<file path="src/rtl/pc_sequencer.sv">
// Fetch/decode/execute control FSM: master side of the program_counter control
// interface, fetching instruction words over a ready handshake and strobing the datapath.
module pc_sequencer #(
  parameter int ADDR_WIDTH  = 8,
  parameter int INSTR_WIDTH = 16
) (
  input  logic                   clk,
  input  logic                   reset,
  input  logic                   run,
  input  logic [ADDR_WIDTH-1:0]  count,
  input  logic [INSTR_WIDTH-1:0] instr,
  input  logic                   mem_ready,
  input  logic                   zero,
  output logic                   mem_req,
  output logic [ADDR_WIDTH-1:0]  mem_addr,
  output logic                   LoadPC,
  output logic                   IncPC,
  output logic [ADDR_WIDTH-1:0]  new_count,
  output logic [2:0]             alu_op,
  output logic                   acc_load,
  output logic [ADDR_WIDTH-1:0]  operand,
  output logic                   halted,
  output logic                   illegal
);

  typedef enum logic [2:0] {IDLE, FETCH, DECODE, EXECUTE, HALT} state_e;

  state_e                 state_q;
  logic [INSTR_WIDTH-1:0] ir_q;
  logic                   halted_q, illegal_q;

  logic [3:0] op;
  logic       op_illegal, op_halt;
  logic       unused_ir;

  assign op         = ir_q[INSTR_WIDTH-1 -: 4];
  assign op_halt    = (op == 4'hF);
  assign op_illegal = (op >= 4'h8) && (op <= 4'hE);
  assign unused_ir  = ^ir_q[INSTR_WIDTH-5:ADDR_WIDTH];

  always_ff @(posedge clk) begin
    if (!reset) begin
      state_q   <= IDLE;
      ir_q      <= '0;
      halted_q  <= 1'b0;
      illegal_q <= 1'b0;
    end else begin
      case (state_q)
        IDLE:    if (run) state_q <= FETCH;
        FETCH:   if (mem_ready) begin
                   ir_q    <= instr;
                   state_q <= DECODE;
                 end
        DECODE:  state_q <= EXECUTE;
        EXECUTE: begin
          if (op_halt || op_illegal) begin
            state_q   <= HALT;
            halted_q  <= 1'b1;
            illegal_q <= op_illegal;
          end else begin
            state_q <= run ? FETCH : IDLE;
          end
        end
        HALT:    state_q <= HALT;
        default: state_q <= IDLE;
      endcase
    end
  end

  // EXECUTE strobes follow the latched IR and this cycle's zero flag
  always_comb begin
    LoadPC   = 1'b0;
    IncPC    = 1'b0;
    acc_load = 1'b0;
    alu_op   = 3'd0;
    if (state_q == EXECUTE) begin
      case (op)
        4'h0: IncPC = 1'b1;
        4'h1: begin acc_load = 1'b1; IncPC = 1'b1; end
        4'h2: begin acc_load = 1'b1; alu_op = 3'd1; IncPC = 1'b1; end
        4'h3: begin acc_load = 1'b1; alu_op = 3'd2; IncPC = 1'b1; end
        4'h4: begin acc_load = 1'b1; alu_op = 3'd3; IncPC = 1'b1; end
        4'h5: LoadPC = 1'b1;
        4'h6: begin LoadPC = zero;  IncPC = ~zero; end
        4'h7: begin LoadPC = ~zero; IncPC = zero;  end
        default: ;
      endcase
    end
  end

  assign mem_req   = (state_q == FETCH);
  assign mem_addr  = mem_req ? count : '0;
  assign new_count = ir_q[ADDR_WIDTH-1:0];
  assign operand   = ir_q[ADDR_WIDTH-1:0];
  assign halted    = halted_q;
  assign illegal   = illegal_q;

endmodule

</file>
<file path="config.mk">
export PLATFORM = asap7
export DESIGN_NAME = pc_sequencer
export DESIGN_NICKNAME = d
export VERILOG_FILES = /design/src/rtl/pc_sequencer.sv
export SDC_FILE = /design/constraint.sdc
export NUM_CORES = 1
export LEC_CHECK = 0
export BUFFER_PORTS_ARGS = -buffer_cell BUFx2_ASAP7_75t_R
export CORE_MARGIN = 1
export CORE_UTILIZATION = 49
export CORNER = TC
export DETAILED_ROUTE_END_ITERATION = 7
export PLACE_DENSITY = 0.81
export SLEW_MARGIN = 20
export SYNTH_ARGS = -nofsm -noshare
export SYNTH_HDL_FRONTEND = slang
export SYNTH_SLANG_ARGS = --single-unit
export TNS_END_PERCENT = 100
</file>
<file path="constraint.sdc">
# times in ps, capacitances in fF
create_clock -name clk -period 600 [get_ports clk]
set_input_delay 0 -clock clk [delete_from_list [all_inputs] [get_ports clk]]
set_output_delay 0 -clock clk [all_outputs]
set_load 1 [all_outputs]
</file>
**After elaboration in Yosys (flattened, before gate mapping)**

Index checks and enable logic that the tools add are counted.

- Magnitude comparators: 2
- Equal/unequal tests: 14
- Mux-type cells: 14
- Bitwise gates (word level): 1
- Reduce and logical (&&, ||, !) cells: 9

Operators by type and width:

| cell | count |
|---|---|
| $eq 4x3->1 const B | 4 |
| $pmux 3 s5 | 1 |
| $mux 3 | 3 |
| $eq 4x2->1 const B | 2 |
| $mux 8 | 1 |
| $eq 3x2->1 const B | 2 |
| $pmux 1 s3 | 2 |
| $pmux 2 s3 | 1 |
| $reduce_and 2->1 | 3 |
| $mux 1 | 5 |
| $reduce_or 5->1 | 1 |
| $eq 4x1->1 const B | 1 |
| $eq 4x4->1 const B | 1 |
| $ge 4x4->1 const B | 1 |
| $le 4x4->1 const B | 1 |
| $logic_not 4->1 | 1 |
| $ne 2x2->1 const B | 2 |
| $reduce_or 4->1 | 1 |
| $eq 3x1->1 const B | 1 |
| $eq 3x3->1 const B | 1 |
| $logic_not 3->1 | 1 |
| $mux 2 | 1 |
| $logic_and 1x1->1 | 1 |
| $logic_or 1x1->1 | 1 |
| $not 1->1 | 1 |

- Flip-flop bits (word level): 21
- Bits of input ports: 29
- Output and inout bits: 33
- Word-level logic and storage cells: 44

**Depth between registers and ports, before layout**

Gate-level depths: netlist (run 1).

- Depth after elaboration: 5
- Depth in mapped cells: 5
- Depth with buffers taken out: 3

**Worst setup path before layout (run 1)**

No wires, ideal clock.

- Path kind: flip-flop to flip-flop
- Start point: register state_q[0]
- End point: register ir_q[12]
- Setup time: 20.2 ps
- Arrival: 177.3 ps
- Data required time: 579.8 ps
- Slack: 402.5 ps
- Stages on the path, launching flop included: 5
- Path buffers: 1
- Clock period less this slack: 197.5 ps
- Cells stage by stage: DFFHQNx1 > INVx2 > AND4x2 > BUFx3 > OA211x2

- Longest elaborated chain between the ends: 2

RTL lines:

| item | line | text |
|---|---|---|
| from (decl) | 28 | `state_e state_q;` |
| from (signal assigned) | 61 | `state_q <= run ? FETCH : IDLE;` |
| $eq 3x1->1 | 48 | `case (state_q)` |
| $reduce_and 2->1 (no line) | n/a |  |
| to (signal assigned) | 51 | `ir_q <= instr;` |
| to (decl) | 29 | `logic [INSTR_WIDTH-1:0] ir_q;` |

No other way between the ends.
A chain may end at the register's enable or synchronous reset.

**Worst setup path in the final report (run 1)**

- Start point: register state_q[0]
- End point: output port LoadPC

- Longest elaborated chain between the ends: 2

RTL lines:

| item | line | text |
|---|---|---|
| $eq 3x2->1 | 76 | `if (state_q == EXECUTE) begin` |
| $mux 1 | 76 |  |
| to (decl) | 16 | `output logic LoadPC,` |

No other way between the ends.

==> summary.md, run 1 <==
| Metric | Value |
|---|---|
| Outcome | finished, final reports clean |
| Largest net degree at the start of global routing | 19 |
| Hpwl dp | 260 um |
| CTS tree | done |
| R2R cell count | 3 |
| Critical Path End Type | output pin |
| DIE WIDTH | 7.47 um |
| Net count after synthesis | 153 |
| Ys Warns | 1 |
| N_diodes | 0 |
| Initial Util | 52.9% |
| Final Slew Violations | 0 |
| Routed WL per cell | 1.68 um |
| Die area | 55.8 um^2 |
| Max-cap violations | 0 |
| Die height | 7.47 um |
| Post-cts hold buffer count | 2 |
| Crit path launch type | register |
| FF+latch area | 4.96 um^2 |
| Std cell rows | 19 |
| DRT iter0 DRCs | 10 |
| TritonCTS buffer count | 3 |
| Avg Inst Size Synth | 0.118 um^2 |
| PwrDens | 4200 mW/mm^2 |
| Vias | 1257 |
| Core ar. | 27.7 um^2 |
| CTS HTree Levels | 1 |
| Commonest non-fill, non-tap cell in the layout | BUFx2 |
| Lkg Pwr | 17.1 nW |
| Final setup violation count | 0 |
| PostCTS Resize Cnt | 0 |
| CP Class | register to output pin |
| RSZ-0062 raised after global routing | false |
| Detail Route Antenna Nets | 0 |
| First-pass GRT wire length | 540 um |
| Post-synthesis sequential area ratio | 33.8% |
| Commonest cells after routing, fill and taps aside | BUFx2 (62), DFFHQNx1 (17), INVx1 (15), OA211x2 (14), OR5x1 (13) |
| CTS max path bufs | 2 |
| Max Freq | 3600 MHz |
| Overall power | 76.5 uW |
| Area occupied by multi-input gates | 6.65 um^2 |
| Port bufs | 56 |
| Post-route setup TNS | 0 ps |
| Synth Instances | 124 |
| Area growth syn-to-layout | 24.2% |
| Rel. slew slack | 64.0% |
| Final hold violations | 0 |
| Hold depth | 3 |
| Vias in the first global route | 1230 |
| Hold Crit Class | primary input to register |
| Setup Buffers After CTS | 0 |
| WHS | 5.79 ps |
| Clock transition at path regs | 31 ps |
| Root buf cell | BUFx2 |
| Post-layout minimum cycle time | 278 ps |
| RD Place Congestion | 0.470 |
| Io pins | 62 |
| # clock sinks | 17 |
| Routed Wire Length | 334 um |
| Clock latency on the worst-skew pair | 46 ps |
| #FFs+latches synth | 17 |
| Worst-margin pin slew | 115 ps |
| Tot GR Track Use | 7.43% |
| Mapped Area | 14.7 um^2 |
| GR Overflow Total | 0 |
| Utilization after layout | 65.7% |
| Worst path required time | 600 ps |
| Critical Path AT | 278 ps |
| Max rail drop VDD | 1990 uV |
| Netlist cell types | 22 |
| Via density | 6.32 |
| # DRC | 0 |
| Share of layout cells above drive strength 1 | 62.7% |
| Setup Skew | 3.92 ps |
| Nets@finish | 191 |
| Largest fanout on the critical path | 17 |
| Pre-Repair DR Iteration Count | 2 |
| FILL cells | 145 |
| Fin crit share | 46.3% |
state kept, by name, summed over array words and instances (netlist names):
register and flops:
ir_q 12, state_q 3, halted 1, illegal 1
final timing paths:
check | start | to | slack, ps
setup reg to reg | state_q[0]$_SDFFE_PN0P_ | ir_q[13]$_SDFFE_PN0P_ | 362
hold / removal | instr[15] | ir_q[15]$_SDFFE_PN0P_ | 6
setup / recovery | state_q[0]$_SDFFE_PN0P_ | LoadPC | 322
hold reg to reg | halted$_SDFFE_PN0P_ | halted$_SDFFE_PN0P_ | 68
through the flow:
step	setup slack (ps)	cell area [um^2]	std cells
after global routing	313	18.2	199
after floorplan	403	14.7	124
final	322	18.2	199
after detailed placement	366	17.8	193
after CTS	326	18.2	199
after global placement	369	17.8	193
critical path, cell delays in order, from the launching register on:
cell	delay [ps]
DFFHQNx1	100
INVx2	28
AND4x2	47
AND4x2	37
BUFx2	19
where the power goes:
group | total, mW | switching [mW] | internal (mW)
registers | 0.0392 | 0.00258 | 0.0366
clock network | 0.0174 | 0.0106 | 0.00680
logic | 0.0199 | 0.00867 | 0.0112
total | 0.0765 | 0.0219 | 0.0546
cells in the mapped netlist:
library cell  instances  share of area [%]
NAND2x1               1               0.60
AO21x1                3                1.8
XOR2x2                1                1.1
NOR2x1                1               0.60
AND2x2                8                4.8
BUFx3                 3                1.8
AND3x1                6                3.6
TIELOx1               1               0.30
OA21x2                7                4.9
INVx4                 1               0.60
BUFx2                19                9.4
INVx3                 1               0.50
OR3x1                 2                1.2
AND4x1                1               0.70
INVx1                15                4.5
OA31x2                1                1.5
DFFHQNx1             17                 34
INVx2                 2               0.80
OA211x2              14                 11
BUFx6f                3                3.0
AND4x2                4                3.2
OR5x1                13                 10
kinds of logic (layout without fill, tap and decap cells):
| family | count (synthesis) | in the layout | synth area share (%) |
|---|---|---|---|
| buf+inv | 44 | 81 | 20.6 |
| simple gates | 36 | 36 | 25.0 |
| compound gates | 25 | 25 | 19.3 |
| flops | 17 | 17 | 33.8 |
| other cells | 1 | 1 | 0.298 |
| xor+xnor | 1 | 1 | 1.09 |
final cells by class:
type	instances	share of cell area [%]
tie cells	1	0.240
flip-flops and latches	17	27.2
clock buffers	4	1.60
multi-input cells	62	36.5
repair buffers	58	23.2
inverters	19	5.12
well taps	38	6.08
per-layer routing:
| layer | vias up | wire, um | track usage, % |
|---|---|---|---|
| M4 | 42 | 38 | 3.70 |
| M3 | 106 | 153 | 14.4 |
| M2 | 613 | 106 | 13.9 |
| M5 | 0 | 35 | 4.51 |
| M6 | 0 | 0 | 0 |
| M7 | - | 0 | 0 |
| M1 | 496 | - | - |
(Power assumes the default switching activity.)
==> run 2: changes to the inputs <==
Settings changed: CORE_UTILIZATION 49 to 46, PLACE_DENSITY 0.81 to 0.77.
Clock period 600 ps to 270 ps, I/O delays scaled along.
==> run 2 against run 1 <==
Cell count rose by 1.5%. Non-clock buffer count up 1. Setup slack worse by 310 ps. Power is 140% higher. First-iteration DRC count grew to 4.4 times the previous value. Global-route usage is 1.2 points lower. Critical path type unchanged. Largest power group unchanged. Highest routed layer unchanged.
==> summary.md, run 2 (synthesis results as in run 1) <==
| Metric | Value |
|---|---|
| RSZ-0062 raised after global routing | false |
| Vias in the first global route | 1144 (-7.0%) |
| Root buf cell | BUFx2 |
| Worst-margin pin slew | 70.7 ps (-44.5 ps) |
| Post-layout minimum cycle time | 261 ps |
| FF+latch area | 4.96 um^2 (unchanged) |
| TritonCTS buffer count | 3 (unchanged) |
| Most flop-heavy register | ir_q |
| Setup Skew | 4.18 ps (+0.262 ps) |
| Final Worst Setup Slack | 9.42 ps (-313 ps) |
| First-pass GRT wire length | 481 um (-11%) |
| Worst path required time | 270 ps (-330 ps) |
| Port bufs | 56 (unchanged) |
| Initial Util | 48.4% (-4.6 points) |
| Max Freq | 3840 MHz |
| Area growth syn-to-layout | 26.0% |
| Post-cts hold buffer count | 2 (unchanged) |
| Crit path launch type | register |
| Tot GR Track Use | 6.22% (-1.2 points) |
| CP Class | register to output pin |
| Overall power | 183 uW (+140%) |
| CTS max path bufs | 2 (unchanged) |
| RD Place Congestion | 0.471 (+0.11%) |
| Pre-Repair DR Iteration Count | 2 (unchanged) |
| PwrDens | 9900 mW/mm^2 (+140%) |
| N_diodes | 0 (unchanged) |
| Detail Route Antenna Nets | 0 (unchanged) |
| Routed WL per cell | 1.53 um (-8.6%) |
| # clock sinks | 17 (unchanged) |
| Commonest cells after routing, fill and taps aside | BUFx2 (61), DFFHQNx1 (17), INVx1 (15), OA211x2 (14), OR5x1 (13) |
| Share of layout cells above drive strength 1 | 63.0% (+0.23 points) |
| Hold Crit Class | primary input to register |
| Largest registers | ir_q: 12 flops, state_q: 3 flops |
| Core ar. | 30.3 um^2 (+9.5%) |
| Dpl ws | 66.2 ps (-300 ps) |
| Area occupied by multi-input gates | 6.65 um^2 (unchanged) |
| Max-cap violations | 0 (unchanged) |
| Commonest non-fill, non-tap cell in the layout | BUFx2 |
| Rel. slew slack | 77.9% (+14 points) |
| Critical Path AT | 261 ps (-17 ps) |
| Critical Path End Type | output pin |
| Lkg Pwr | 17.5 nW (+2.1%) |
| Nets@finish | 192 (+0.52%) |
| Largest register FFs | 12 (unchanged) |
| Max rail drop VDD | 5860 uV (+200%) |
| Routed Wire Length | 310 um (-7.2%) |
| CTS tree | done |
| Largest fanout on the critical path | 16 (-1) |
| Setup Buffers After CTS | 0 (unchanged) |
| Clock transition at path regs | 33 ps (+2 ps) |
| Final hold violations | 0 (unchanged) |
| Largest net degree at the start of global routing | 19 (unchanged) |
| Via density | 5.94 (-6.0%) |
| Final setup violation count | 0 (unchanged) |
| Outcome | finished, final reports clean |
| Die area | 58.5 um^2 (+4.7%) |
| Std cell rows | 20 (+1) |
| Die height | 7.65 um (+2.3%) |
| DRT iter0 DRCs | 44 (+34) |
| PostCTS Resize Cnt | 0 (unchanged) |
| Post-route setup TNS | 0 ps (unchanged) |
| # DRC | 0 (unchanged) |
| Final Slew Violations | 0 (unchanged) |
| FILL cells | 172 (+19%) |
| DIE WIDTH | 7.65 um (+2.3%) |
| Fin crit share | 96.5% |
| Vias | 1200 (-4.5%) |
| CTS HTree Levels | 1 (unchanged) |
| Io pins | 62 (unchanged) |
| Hpwl dp | 240 um (-7.9%) |
| Clock latency on the worst-skew pair | 45 ps (about the same) |
| GR Overflow Total | 0 (unchanged) |
## run 2: cell types whose count changed in the layout (fill, tap and decap cells not counted)
cell	delta
BUFx2	-1
BUFx3	+1
BUFx10	+1
## run 2: final timing paths
path / start / to / slack (ps) / cells after the start
worst max register to register: state_q[2]$_SDFFE_PN0P_ / ir_q[12]$_SDFFE_PN0P_ / 67 / 2
worst min-delay path: instr[15] / ir_q[15]$_SDFFE_PN0P_ / 6 / 3
worst max-delay path: state_q[1]$_SDFFE_PN0P_ / LoadPC / 9 / 4
worst min register to register: halted$_SDFFE_PN0P_ / halted$_SDFFE_PN0P_ / 67 / 2
## run 2: critical path, stage by stage, from the launching register on
cell      delay (ps)
DFFHQNx1          81
INVx4             30
AND4x2            47
AND4x2            37
BUFx2             19
## run 2: routing by layer
metal	routed length [um]	part of all wire [%]	up-vias	track usage [%]
M1	-	-	498	-
M2	122	39	590	14.0
M3	130	42	87	10.6
M4	35	11	25	2.90
M5	22	7.1	0	3.32
M6	0	0	0	0
M7	0	0	-	0
## run 2: through the flow
step | hold WS [ps] | std cells | utilization (%) | instance area, um^2
after floorplan | 17.3 | 124 | - | 14.7
after global placement | 44.0 | 196 | 59.1 | 17.9
after detailed placement | 44.5 | 196 | 59.1 | 17.9
after CTS | 5.77 | 202 | 61.0 | 18.5
after global routing | 4.57 | 202 | 61.0 | 18.5
final | 6.07 | 202 | 61.0 | 18.5
## run 2: area by class of cell
cell class | instances | area share [%]
Multi-Input combinational cell | 62 | 36.0
Sequential cell | 17 | 26.8
Timing Repair Buffer | 59 | 23.3
Tap cell | 40 | 6.31
Inverter | 19 | 5.05
Clock buffer | 4 | 2.29
Tie cell | 1 | 0.237
## run 2: power by group
group          switching (mW)  leakage (nW)  internal [mW]
clock network          0.0245         0.512         0.0270
registers             0.00397          3.79         0.0813
logic                  0.0208          13.2         0.0255
total                  0.0492          17.5          0.134
